### src/rtl/silife_sched_pkg.sv
// Shared types and default sizing for the silife generation scheduler.
package silife_sched_pkg;

  typedef enum logic [1:0] {
    ST_IDLE = 2'd0,
    ST_STEP = 2'd1,
    ST_HOST = 2'd2
  } sched_state_e;

  localparam int unsigned PERIOD_W_DEF    = 16;
  localparam int unsigned GEN_W_DEF       = 16;
  localparam int unsigned TIMEOUT_CYC_DEF = 1024;

endpackage

### src/rtl/silife_period_timer.sv
// Loadable down counter that paces generations; a load of zero is stored as one.
module silife_period_timer #(
  parameter int unsigned PERIOD_W = 16
) (
  input  logic                clk,
  input  logic                reset_n,
  input  logic                load_i,
  input  logic [PERIOD_W-1:0] load_val_i,
  input  logic                dec_i,
  output logic                le1_o
);

  localparam logic [PERIOD_W-1:0] ONE = PERIOD_W'(1);

  logic [PERIOD_W-1:0] cnt_q;
  logic [PERIOD_W-1:0] load_val;

  assign load_val = (load_val_i == '0) ? ONE : load_val_i;
  assign le1_o    = (cnt_q[PERIOD_W-1:1] == '0);

  always_ff @(posedge clk or negedge reset_n) begin
    if (!reset_n) begin
      cnt_q <= '0;
    end else if (load_i) begin
      cnt_q <= load_val;
    end else if (dec_i && !le1_o) begin
      cnt_q <= cnt_q - ONE;
    end
  end

endmodule

### src/rtl/silife_gen_scheduler.sv
// Generation scheduler: paces grid steps, arbitrates grid ownership with the host
// loader, counts completed generations and flags engine timeouts.
module silife_gen_scheduler
  import silife_sched_pkg::*;
#(
  parameter int unsigned PERIOD_W    = PERIOD_W_DEF,
  parameter int unsigned GEN_W       = GEN_W_DEF,
  parameter int unsigned TIMEOUT_CYC = TIMEOUT_CYC_DEF
) (
  input  logic                clk,
  input  logic                reset_n,
  input  logic                enable,
  input  logic                single_step,
  input  logic [PERIOD_W-1:0] period,
  input  logic                host_req,
  output logic                host_gnt,
  output logic                step_start,
  input  logic                step_done,
  output logic                busy,
  output logic [GEN_W-1:0]    gen_count,
  output logic                err_timeout
);

  localparam int unsigned TMO_W = (TIMEOUT_CYC > 2) ? $clog2(TIMEOUT_CYC) : 1;
  localparam logic [TMO_W-1:0] TMO_LAST = TMO_W'(TIMEOUT_CYC - 1);

  sched_state_e     state_q, state_d;
  logic             ss_pend_q, ss_pend_d;
  logic [TMO_W-1:0] tmo_q, tmo_d;
  logic [GEN_W-1:0] gen_q, gen_d;
  logic             err_q, err_d;
  logic             host_gnt_q, host_gnt_d;
  logic             step_start_q, step_start_d;
  logic             busy_q, busy_d;

  logic tmr_load, tmr_dec, tmr_le1;
  logic fire, fire_now;

  silife_period_timer #(
    .PERIOD_W (PERIOD_W)
  ) u_timer (
    .clk        (clk),
    .reset_n    (reset_n),
    .load_i     (tmr_load),
    .load_val_i (period),
    .dec_i      (tmr_dec),
    .le1_o      (tmr_le1)
  );

  // Free-run fires on pacing expiry; paused only a pending single-step fires.
  assign fire     = enable ? tmr_le1 : ss_pend_q;
  assign fire_now = (state_q == ST_IDLE) && !host_req && fire;

  always_comb begin
    state_d  = state_q;
    tmo_d    = tmo_q;
    gen_d    = gen_q;
    err_d    = err_q;
    tmr_load = 1'b0;
    tmr_dec  = 1'b0;

    case (state_q)
      ST_IDLE: begin
        if (host_req) begin
          state_d = ST_HOST;
        end else if (fire) begin
          state_d = ST_STEP;
          tmo_d   = '0;
        end else if (enable) begin
          tmr_dec = 1'b1;
        end
      end
      ST_STEP: begin
        if (step_done) begin
          gen_d    = gen_q + GEN_W'(1);
          tmr_load = 1'b1;
          state_d  = host_req ? ST_HOST : ST_IDLE;
        end else if (tmo_q == TMO_LAST) begin
          err_d    = 1'b1;
          tmr_load = 1'b1;
          state_d  = ST_IDLE;
        end else begin
          tmo_d = tmo_q + TMO_W'(1);
        end
      end
      ST_HOST: begin
        if (!host_req) begin
          tmr_load = 1'b1;
          state_d  = ST_IDLE;
        end
      end
      default: state_d = ST_IDLE;
    endcase

    ss_pend_d    = enable ? 1'b0 : ((ss_pend_q && !fire_now) || single_step);
    host_gnt_d   = (state_d == ST_HOST);
    busy_d       = (state_d == ST_STEP);
    step_start_d = (state_q == ST_IDLE) && (state_d == ST_STEP);
  end

  always_ff @(posedge clk or negedge reset_n) begin
    if (!reset_n) begin
      state_q      <= ST_IDLE;
      ss_pend_q    <= 1'b0;
      tmo_q        <= '0;
      gen_q        <= '0;
      err_q        <= 1'b0;
      host_gnt_q   <= 1'b0;
      step_start_q <= 1'b0;
      busy_q       <= 1'b0;
    end else begin
      state_q      <= state_d;
      ss_pend_q    <= ss_pend_d;
      tmo_q        <= tmo_d;
      gen_q        <= gen_d;
      err_q        <= err_d;
      host_gnt_q   <= host_gnt_d;
      step_start_q <= step_start_d;
      busy_q       <= busy_d;
    end
  end

  assign host_gnt    = host_gnt_q;
  assign step_start  = step_start_q;
  assign busy        = busy_q;
  assign gen_count   = gen_q;
  assign err_timeout = err_q;

endmodule
### config.mk
export PLATFORM = ihp-sg13g2
export DESIGN_NAME = silife_gen_scheduler
export DESIGN_NICKNAME = d
export VERILOG_FILES = /design/src/rtl/silife_sched_pkg.sv /design/src/rtl/silife_period_timer.sv /design/src/rtl/silife_gen_scheduler.sv
export SDC_FILE = /design/constraint.sdc
export NUM_CORES = 1
export LEC_CHECK = 0
export BUFFER_PORTS_ARGS = -buffer_cell sg13g2_buf_4
export CORE_MARGIN = 22
export CORE_UTILIZATION = 35
export DETAILED_ROUTE_END_ITERATION = 8
export GPL_TIMING_DRIVEN = 0
export RECOVER_POWER = 25
export SYNTH_ARGS = -nofsm -noshare
export SYNTH_HDL_FRONTEND = slang
export SYNTH_SLANG_ARGS = --single-unit
### constraint.sdc
create_clock -name clk -period 1.8 [get_ports clk]
set_clock_uncertainty 0.15 [all_clocks]
set_input_delay 0.27 -clock clk [delete_from_list [all_inputs] [get_ports clk]]
set_output_delay 0.27 -clock clk [all_outputs]
set_load 0.03 [all_outputs]
# Yosys cells after proc, flatten, opt, wreduce, memory -nomap -nowiden
# Index checks and enable logic that the tools add are counted.
# totals
ff_bits	49
latchBits	0
ram_bits	0
rom_bits	0
input_bits	22
out_inout_bits	20
wordCells	64
memories	0
# classes
n_addsub	3
multipliers	0
n_div	0
magnitude_cmp	0
eq_ne	9
shift	0
mux	25
bitwise	1
n_reduce_logical	17
# ops
operator	n
$mux 16	3
$mux 10	4
$pmux 10 s2	1
$add 16x1->16 const B	1
$logic_not 16->1	1
$sub 16x1->16 const B	1
$logic_not 15->1	1
$mux 2	6
$add 10x1->10 const B	1
$eq 10x10->1 const B	1
$mux 1	9
$ne 2x2->1 const B	4
$pmux 2 s3	1
$logic_and 1x1->1	5
$reduce_and 5->1	1
$eq 2x1->1 const B	2
$eq 2x2->1 const B	2
$reduce_bool 2->1	2
$logic_not 1->1	3
$reduce_and 3->1	1
$logic_not 2->1	1
$pmux 1 s2	1
$reduce_and 2->1	1
$logic_or 1x1->1	1
$not 1->1	1

# Depth between registers and ports, before layout
# Gate-level depths: netlist of the first run.
# depth
depth_word	8
mapped_depth	7
mapped_depth_nobuf	5

# Modules after synthesis
# A second synthesis of the first run with hierarchy kept.
# hier_totals
hier_cells	269
hier_area_um2	4546.5
# modules_own_cells
mod	instances	cells_per_inst	area_per_inst_um2	seq_area_each_um2
silife_gen_scheduler	1	136	2634.5	1518.7
silife_period_timer	1	133	1912.0	783.8

# Least setup slack after synthesis of the first run
# No wires, ideal clock.
# synth_path
kind	flip-flop to flip-flop
from	reg, netlist name busy
to	reg gen_q[10], in the netlist gen_count[10]
setup_ps	127
t_arrival_ps	1219
required_ps	1523
slack_ps	304
stages_incl_launch_ff	7
path_buffers	1
period_less_slack_ps	1496
cell_sequence	dfrbpq_1 > nor2b_2 > and4_1 > buf_8 > nand4_1 > nor3_2 > xor2_1
# synth_rtl
item	line_no	source
end signal: assignment	silife_gen_scheduler.sv:115	gen_q <= gen_d;
end: declaration	silife_gen_scheduler.sv:30	logic [GEN_W-1:0] gen_q, gen_d;

==> results.sh, run 1 <==
export IMPL_utilization_pct=43.4
export IMPL_min_period_ns=1.65
export IMPL_synth_cells=272
export IMPL_layout_drive_gt1_share_pct=18.6
export IMPL_criticalPathCategory="flip-flop to flip-flop"
export IMPL_slowest_stage="dfrbpq_1"
export IMPL_insertion_delay_ns=0.23
export IMPL_avgRoutedWirePerCell_um=26.0
export IMPL_fin_crit_sh_pct=91.9
export IMPL_crit_start="host_gnt"
export IMPL_grt_max_degree=9
export IMPL_cp_max_fo=8
export IMPL_avgSynthCellArea_um2=16.6
export IMPL_synth_fp_nets=294
export IMPL_die_w_um=158
export IMPL_hold_viol_final=0
export IMPL_hold_class="primary input to flip-flop"
export IMPL_dpl_instance_area_um2=5240
export IMPL_grt_usage_pct=5.03
export IMPL_end_kind="flip-flop"
export IMPL_cts_root_buffer="buf_4"
export IMPL_stdcell_count=339
export IMPL_max_cap_viol_count=0
export IMPL_arrival_ns=1.62
export IMPL_portBuffers=41
export IMPL_coreArea_um2=12400
export IMPL_path_cells="nor3_1, and2_1, buf_1, buf_1, and2_1, buf_4, mux2_1, a21o_1"
export IMPL_clk_path_buf_depth=2
export IMPL_fin_nets=362
export IMPL_p_per_area_nw_per_um2=449
export IMPL_cp_start_kind="flip-flop"
export IMPL_cts_clk_slew_worst_paths_ns=0.05
export IMPL_setup_slack_ns=0.145
export IMPL_cts_setup_buffers=0
export IMPL_gp_congestion=0.475
export IMPL_leakage_nw=466
export IMPL_mappedNetlistArea_um2=4530
export IMPL_dieArea_um2=24900
export IMPL_final_cell_mix="50 x buf_4, 47 x dfrbpq_1, 24 x nor2_1"
export IMPL_yosysWarnings=1
export IMPL_total_power_mw=2.42
export IMPL_drv_fanout=0
export IMPL_ys_ff_latch=47
export IMPL_clock_sinks=47
export IMPL_slew_headroom_pct=87.1
export IMPL_htree_levels=3
export IMPL_vias=2098
export IMPL_rsz0062_at_grt="no"
export IMPL_yosysUniqueCellTypes=32
export IMPL_grt_pass1_vias=2157
export IMPL_grt_pass1_wl_mm=13.9
export IMPL_ys_seq_area_share_pct=50.9
export IMPL_cts_hold_fix_buffers=0
export IMPL_irDropWorstVdd_mv=5.39
export IMPL_rr_startpoint="host_gnt"
export IMPL_io_pins=42
export IMPL_crit_buf_inv=3
export IMPL_taps=0
export IMPL_synth_ff_type="dfrbpq_1"
export IMPL_cp_slowest_stage_delay_ns=0.26
export IMPL_diodes=0
export IMPL_setup_viol=0
export IMPL_antenna_found_initial=0
export IMPL_drc=0
export IMPL_die_h_um=158
export IMPL_min_from="enable"
export IMPL_critPathTopFamily="simple AND/OR/NAND/NOR gates"
export IMPL_fin_area_um2=5390
export IMPL_routed_wl_mm=8.81
export IMPL_place_ws_ns=-0.00196
export IMPL_final_common_cell="buf_4"
export IMPL_cts_tree="done"
export IMPL_cts_buffers=9
export IMPL_dp_cells=329
export IMPL_viasPerCell=6.19
export IMPL_fmax_mhz=604
export IMPL_initial_core_util_pct=36.4
export IMPL_rows=29
export IMPL_tightest_slew_ns=0.322
export IMPL_drv_slew=0
export IMPL_status="finished, final reports clean"
export IMPL_areaGrowthSynthToFinish_pct=19.1
export IMPL_first_iter_violations=80
export IMPL_overflow=0
export IMPL_worstPathRequired_ns=1.77
export IMPL_drtAntennaViolNets=0
export IMPL_drtPass1Iterations=4
export IMPL_dpl_hpwl_mm=6.83
synth_stat cells (2+ instances only):
cell,n,area (um^2)
dfrbpq_1,47,2300
nor2_1,24,174
nand2_1,22,160
inv_1,21,114
o21ai_1,20,181
nand3_1,19,172
and2_1,14,127
xnor2_1,13,189
a22oi_1,12,130
mux2_1,8,145
nand4_1,8,87.1
nor3_1,8,72.6
a21oi_1,7,63.5
xor2_1,7,102
nand2b_1,6,54.4
nor4_1,6,65.3
and4_1,5,72.6
buf_1,4,29.0
buf_2,4,36.3
a21o_1,3,38.1
and3_1,2,25.4
nor4_2,2,43.5
timing repair:
action | CTS | global route
hold endpoints to repair | 0 | 0
endpoints found under the setup margin | 7 | 8
gates resized for setup | 1 | 3
pin swaps | 0 | 1
state kept, by name (all words and copies together) (netlist names):
signal and cells:
ss_pend_q 1, busy 1, gen_count 16, err_timeout 1, tmo_q 10, step_start 1, u_timer.cnt_q 16, host_gnt 1
metrics by stage:
| stage | setup TNS (ns) | hold slack (ns) |
|---|---|---|
| CTS | 0 | 0.0303 |
| global placement | 0 | 0.124 |
| detailed placement | -0.00196 | 0.128 |
| finish | 0 | 0.0401 |
| global route | 0 | 0.0186 |
| floorplan | 0 | 0.117 |
kinds of logic after synthesis:
| group | after synthesis | synth area share [%] |
|---|---|---|
| and+or+nand+nor | 123 | 25.2 |
| DFF | 47 | 50.9 |
| AOI/OAI and AO/OA | 43 | 9.45 |
| buffers and inverters | 31 | 4.81 |
| xor gates and xnor gates | 20 | 6.42 |
| muxes | 8 | 3.21 |
area by class of cell:
class	instances	area, um^2
multi-input combinational	194	2030
clock inverter	1	5.44
timing repair buffer	57	708
buffer	10	103
clock buffer	9	131
inverter	21	114
fill	750	7030
sequential	47	2300
per-layer routing:
metal   global-route usage (%)  wire [um]  vias to the layer above
Metal5                       0          0                        -
Metal4                   0.169        135                        0
Metal3                    7.55       3720                       19
Metal2                    13.1       4960                      960
Metal1                       -          -                     1119
power breakdown:
group	switching (mW)	internal [mW]
combinational	0.161	0.152
sequential	0.101	1.60
clock	0.219	0.185
total	0.481	1.94
path summary, 6_finish.rpt:
| kind | endpoint | slack, ns | depth (start not counted) |
|---|---|---|---|
| min reg2reg | gen_count[15] | 0.14 | 1 |
| max reg2reg | u_timer.cnt_q[15] | 0.15 | 8 |
| min | ss_pend_q | 0.04 | 2 |
| max in group asynchronous | gen_count[10] | 0.66 | 4 |
| min in group asynchronous | gen_count[9] | 0.28 | 2 |
| max | u_timer.cnt_q[15] | 0.15 | 8 |
Note: power is estimated with default switching activity, not from simulation.
==> run 2, diff against run 1 <==
--- a/config.mk
+++ b/config.mk
@@ -13,4 +13,5 @@
 export RECOVER_POWER = 25
 export SYNTH_ARGS = -nofsm -noshare
 export SYNTH_HDL_FRONTEND = slang
+export SYNTH_HIERARCHICAL = 1
 export SYNTH_SLANG_ARGS = --single-unit
==> run 2 against run 1 <==
  * Core utilization increased by 0.65 points
  * Critical path depth decreased by 1
  * Worst setup slack got worse by 0.012 ns
  * Area after synthesis up 0.48%
  * Sequential cell count stayed put
  * Clock power grew 2%
  * Routed wire length rose by 3.1%
  * Sequential power fell by 4%
  * Critical path type unchanged
  * Critical endpoint is now u_timer/cnt_q[8]
==> results.sh, run 2 <==
export IMPL_status="finished, final reports clean"
export IMPL_rsz0062_at_grt="no"
export IMPL_die_w_um=158
export IMPL_setup_viol=0
export IMPL_grt_pass1_wl_mm=14.1
export IMPL_grt_usage_pct=5.07
export IMPL_criticalPathCategory="flip-flop to flip-flop"
export IMPL_io_pins=42
export IMPL_hold_class="primary input to flip-flop"
export IMPL_insertion_delay_ns=0.23
export IMPL_arrival_ns=1.61
export IMPL_areaGrowthSynthToFinish_pct=20.8
export IMPL_diodes=0
export IMPL_final_common_cell="buf_4"
export IMPL_whs_endpoint="host_gnt"
export IMPL_synth_area_leader_cell="dfrbpq_1"
export IMPL_ys_top_cells_by_area="dfrbpq_1 51%, xnor2_1 4.2%, and4_1 3.5%, nand3_1 3.4%, a21oi_1 3.0%"
export IMPL_htree_levels=3
export IMPL_fmax_mhz=600
export IMPL_hold_depth=3
export IMPL_antenna_found_initial=0
export IMPL_dpl_instance_area_um2=5240
export IMPL_avgSynthCellArea_um2=16.9
export IMPL_ys_seq_area_share_pct=50.6
export IMPL_yosysWarnings=4
export IMPL_cp_max_fo=6
export IMPL_dieArea_um2=25000
export IMPL_die_h_um=158
export IMPL_irDropWorstVdd_mv=4.73
export IMPL_yosysMostFrequentCell="dfrbpq_1"
export IMPL_layout_drive_gt1_share_pct=18.9
export IMPL_taps=0
export IMPL_drv_fanout=0
export IMPL_routed_wl_mm=9.09
export IMPL_multiInputGateArea_um2=2120
export IMPL_register_area_um2=2300
export IMPL_grt_max_degree=9
export IMPL_r2r_cells=7
export IMPL_end_kind="flip-flop"
export IMPL_cp_start_kind="flip-flop"
export IMPL_synth_area_mux_share_pct=1.60
export IMPL_holdWs_ns=0.0447
export IMPL_portBuffers=41
export IMPL_synth_top_area_share_pct=50.6
export IMPL_max_cap_viol_count=0
export IMPL_drc=0
export IMPL_worstPathRequired_ns=1.75
export IMPL_overflow=0
export IMPL_nFillCells=771
export IMPL_worst_r2r_setup_slack_ns=0.13
export IMPL_cts_clk_slew_worst_paths_ns=0.05
export IMPL_synth_comb_area_leader="simple AND/OR/NAND/NOR gates"
export IMPL_mappedNetlistArea_um2=4550
export IMPL_cts_tree="done"
export IMPL_gp_congestion=0.466
export IMPL_synth_cells=269
export IMPL_hold_viol_final=0
export IMPL_synth_compound_area_share_pct=9.45
export IMPL_vias=2265
export IMPL_synth_top_cells_by_count="47 x dfrbpq_1, 20 x inv_1, 17 x nand3_1"
export IMPL_first_iter_violations=148
export IMPL_clk_path_buf_depth=2
export IMPL_cts_root_buffer="buf_4"
export IMPL_fin_crit_sh_pct=92.6
export IMPL_synth_xor_xnor_area_share_pct=5.11
export IMPL_total_power_mw=2.31
export IMPL_tns_ns=0
export IMPL_ys_ff_latch=47
export IMPL_initial_core_util_pct=36.5
export IMPL_rows=29
export IMPL_final_cell_mix="49 x buf_4, 47 x dfrbpq_1, 25 x buf_1"
export IMPL_min_from="host_req"
export IMPL_cts_buffers=9
export IMPL_fin_nets=367
export IMPL_clock_sinks=47
export IMPL_synth_fp_nets=291
export IMPL_yosysUniqueCellTypes=30
export IMPL_fin_area_um2=5490
export IMPL_p_per_area_nw_per_um2=421
export IMPL_drtAntennaViolNets=0
export IMPL_rr_startpoint="busy"
export IMPL_grt_pass1_vias=2247
export IMPL_leakage_nw=460
export IMPL_synth_ff_type="dfrbpq_1"
export IMPL_coreArea_um2=12500
export IMPL_viasPerCell=6.58
export IMPL_drtPass1Iterations=4
export IMPL_min_period_ns=1.67
export IMPL_slew_headroom_pct=88.2
export IMPL_rr_endpoint="u_timer/cnt_q[8]"
export IMPL_drv_slew=0
export IMPL_dpl_hpwl_mm=6.83
export IMPL_synth_simple_gate_area_share_pct=29.8
export IMPL_avgRoutedWirePerCell_um=26.4
export IMPL_tightest_slew_ns=0.296
[run 2: cell count changes after synthesis, sizes merged, moves of 3 or more]
cell,delta
or2,+4
buf,-4
and4,+6
o21ai,-6
nor2,-12
nor2b,+5
a22oi,-3
nor3,+6
xor2,-4
nand2,-7
and2,-6
nor4,+7
a21oi,+8
mux2,-4
[run 2: what timing repair did]
action	in CTS	in global routing
hold buffers	0	1
setup endpoints to repair	19	19
setup buffers	7	3
hold endpoints to repair	0	1
pin swaps	3	2
resized for setup	3	5
[run 2: layout make-up]
type,instances,share of cell area [%]
clock buffer,9,2.38
timing repair buffer,66,14.4
multi-input combinational,196,38.5
clock inverter,1,0.0991
inverter,20,2.01
sequential,47,41.9
buffer,5,0.727
[run 2: per-layer routing]
metal	wire [um]	track usage (%)	up-vias
Metal1	-	-	1164
Metal2	4850	12.7	1051
Metal3	4010	7.93	48
Metal4	216	0.207	2
Metal5	2	0	-
[run 2: worst max-delay path by stage]
stage | startpoint | endpoint | slack, ns | cells past startpoint
after detailed placement | u_timer/cnt_q[11] | u_timer/cnt_q[15] | -0.29 | 9
final | busy | u_timer/cnt_q[8] | 0.13 | 7
after CTS | tmo_q[1] | u_timer/cnt_q[3] | 0.01 | 10
after global routing | busy | u_timer/cnt_q[12] | 0.02 | 8
after global placement | u_timer/cnt_q[1] | u_timer/cnt_q[15] | -0.33 | 9
after floorplan | u_timer/cnt_q[1] | u_timer/cnt_q[15] | 0.06 | 9
[run 2: logic make-up (layout without fill, tap and decap cells)]
kind of cell	Yosys count	after routing
multiplexers	4	4
flip-flops	47	47
buffers and inverters	26	101
AND/OR/NAND/NOR	133	133
XOR/XNOR	16	16
AO/OA/AOI/OAI	43	43
[run 2: per-stage QoR]
| step | cells | setup slack [ns] | util (%) |
|---|---|---|---|
| finish | 344 | 0.134 | 44.1 |
| global route | 344 | 0.0165 | 44.1 |
| CTS | 340 | 0.0110 | 43.6 |
| detailed placement | 324 | -0.289 | 42.0 |
| global placement | 310 | -0.330 | 41.2 |
| floorplan | 269 | 0.0641 | - |
[run 2: report_power, final]
| group | switching [mW] | internal, mW |
|---|---|---|
| logic | 0.142 | 0.128 |
| registers | 0.0801 | 1.55 |
| clock network | 0.226 | 0.186 |
[run 2: worst max-delay path: stages, from the launching register on]
cell and delay [ns]:
dfrbpq_1 0.22, nor3_1 0.24, inv_1 0.10, nor3_2 0.15, nor2b_2 0.20, and3_2 0.20, nand3b_1 0.13, a221oi_1 0.14
==> run 3, diff against run 2 <==
--- a/config.mk
+++ b/config.mk
@@ -10,8 +10,10 @@
 export CORE_UTILIZATION = 35
 export DETAILED_ROUTE_END_ITERATION = 8
 export GPL_TIMING_DRIVEN = 0
+export PLACE_DENSITY = 0.56
 export RECOVER_POWER = 25
 export SYNTH_ARGS = -nofsm -noshare
 export SYNTH_HDL_FRONTEND = slang
 export SYNTH_HIERARCHICAL = 1
 export SYNTH_SLANG_ARGS = --single-unit
+export TNS_END_PERCENT = 20
==> run 3 against run 2 <==
  * Cell area barely moved
  * Sequential cell count did not move
  * Non-clock buffer count down 1
  * Largest power group unchanged
  * Critical endpoint is now u_timer/cnt_q[15]
==> results.sh, run 3 (same netlist as run 2, synthesis figures left out) <==
export IMPL_criticalPathCategory="flip-flop to flip-flop"
export IMPL_power_internal_mw=1.87
export IMPL_clk_path_buf_depth=2
export IMPL_layout_drive_gt1_share_pct=19.0
export IMPL_htree_levels=3
export IMPL_areaGrowthSynthToFinish_pct=20.9
export IMPL_final_cell_mix="49 x buf_4, 47 x dfrbpq_1, 24 x buf_1"
export IMPL_clock_sinks=47
export IMPL_routed_wl_mm=9.24
export IMPL_rr_endpoint="u_timer/cnt_q[15]"
export IMPL_end_kind="flip-flop"
export IMPL_p_sw_mw=0.455
export IMPL_cts_tree="done"
export IMPL_fin_area_um2=5500
export IMPL_p_per_area_nw_per_um2=422
export IMPL_portBuffers=41
export IMPL_place_ws_ns=-0.313
export IMPL_max_cap_viol_count=0
export IMPL_drv_slew=0
export IMPL_combinationalPowerShare_pct=11.9
export IMPL_dpl_hpwl_mm=6.83
export IMPL_register_area_um2=2300
export IMPL_drtAntennaViolNets=0
export IMPL_io_pins=42
export IMPL_dieArea_um2=25000
export IMPL_wl_metal4_um=133
export IMPL_clockPowerShare_pct=17.9
export IMPL_fmax_mhz=588
export IMPL_fin_crit_sh_pct=94.5
export IMPL_final_common_cell="buf_4"
export IMPL_taps=0
export IMPL_drv_fanout=0
export IMPL_hold_viol_final=0
export IMPL_grt_max_degree=9
export IMPL_grt_pass1_vias=2235
export IMPL_grt_usage_pct=5.16
export IMPL_drc=0
export IMPL_insertion_delay_ns=0.23
export IMPL_initial_core_util_pct=36.5
export IMPL_slew_headroom_pct=88.4
export IMPL_worst_r2r_setup_slack_ns=0.1
export IMPL_drtPass1Iterations=4
export IMPL_hold_depth=3
export IMPL_wl_metal2_mm=4.91
export IMPL_hold_class="primary input to flip-flop"
export IMPL_antenna_found_initial=0
export IMPL_gp_congestion=0.477
export IMPL_status="finished, final reports clean"
export IMPL_nFillCells=765
export IMPL_die_w_um=158
export IMPL_viasPerCell=6.50
export IMPL_diodes=0
export IMPL_cts_buffers=9
export IMPL_wl_metal3_mm=4.19
export IMPL_tightest_slew_ns=0.290
export IMPL_rr_startpoint="u_timer/cnt_q[3]"
export IMPL_fin_nets=366
export IMPL_cts_root_buffer="buf_4"
export IMPL_leakage_nw=462
export IMPL_vias=2229
export IMPL_arrival_ns=1.66
export IMPL_rsz0062_at_grt="no"
export IMPL_whs_endpoint="ss_pend_q"
export IMPL_min_period_ns=1.70
export IMPL_overflow=0
export IMPL_avgRoutedWirePerCell_um=26.9
export IMPL_cp_max_fo=5
export IMPL_rows=29
export IMPL_sequentialPowerShare_pct=70.3
export IMPL_setup_slack_ns=0.0981
export IMPL_first_iter_violations=83
export IMPL_min_from="single_step"
export IMPL_r2r_cells=8
export IMPL_irDropWorstVdd_mv=5.46
export IMPL_cts_clk_slew_worst_paths_ns=0.05
export IMPL_multiInputGateArea_um2=2120
export IMPL_setup_viol=0
export IMPL_coreArea_um2=12500
export IMPL_cp_start_kind="flip-flop"
export IMPL_switching_share_pct=19.6
export IMPL_die_h_um=158
export IMPL_grt_pass1_wl_mm=14.3
export IMPL_worstPathRequired_ns=1.76
export IMPL_total_power_mw=2.32
export IMPL_dpl_instance_area_um2=5240
## run 3: cell types whose count changed in the layout (fill, tap and decap cells not counted), sizes merged
cell and delta:
buf -1
## run 3: repair_timing
action	CTS	global route
endpoints found under the setup margin	23	22
gates resized for setup	3	7
pin swaps	3	5
hold endpoints to repair	0	1
setup buffers	5	5
hold buffers	0	1
## run 3: routing by layer
metal / track usage (%) / share of wire, % / vias to the layer above
Metal1: - / - / 1166
Metal2: 13.1 / 53 / 1026
Metal3: 8.15 / 45 / 37
Metal4: 0 / 1.4 / 0
Metal5: 0 / 0 / -
## run 3: metrics by stage
stage / cells / utilization [%] / hold WS (ns) / TNS, ns
floorplan: 269 / - / 0.127 / 0
global placement: 310 / 41.2 / 0.123 / -4.49
detailed placement: 323 / 42.0 / 0.125 / -3.35
CTS: 337 / 43.4 / 0.0169 / 0
global route: 343 / 44.1 / 0.0266 / 0
finish: 343 / 44.1 / 0.0511 / 0
## run 3: worst max path at each step
stage / start / slack, ns / cells past startpoint / end
after floorplan: u_timer/cnt_q[1] / 0.06 / 9 / u_timer/cnt_q[15]
after global placement: u_timer/cnt_q[1] / -0.38 / 9 / u_timer/cnt_q[15]
after detailed placement: u_timer/cnt_q[7] / -0.31 / 9 / u_timer/cnt_q[15]
after CTS: tmo_q[3] / 0.02 / 10 / u_timer/cnt_q[3]
after global routing: u_timer/cnt_q[3] / 0.002 / 9 / u_timer/cnt_q[11]
final: u_timer/cnt_q[3] / 0.1 / 8 / u_timer/cnt_q[15]
## run 3: power by group through the flow
stage	Sequential (mW)	Combinational (mW)	Clock, mW
floorplan	1.65	0.136	0
global placement	1.65	0.247	0
detailed placement	1.64	0.266	0
CTS	1.63	0.269	0.435
global route	1.64	0.303	0.470
finish	1.63	0.275	0.415
## run 3: critical path, stage by stage (launching register included)
cell and delay, ns:
dfrbpq_1 0.23, or2_1 0.13, or4_1 0.13, nor2_2 0.07
nor3_2 0.15, nor2b_2 0.20, nand4_1 0.25, nor4_1 0.18
o21ai_1 0.10
## run 3: final cells by class
cell class	instances	share of cell area (%)
Buffer	5	0.693
Timing Repair Buffer	65	14.3
Inverter	20	2.08
Sequential cell	47	41.9
Clock buffer	9	2.38
Multi-Input combinational cell	196	38.6
Clock inverter	1	0.0990
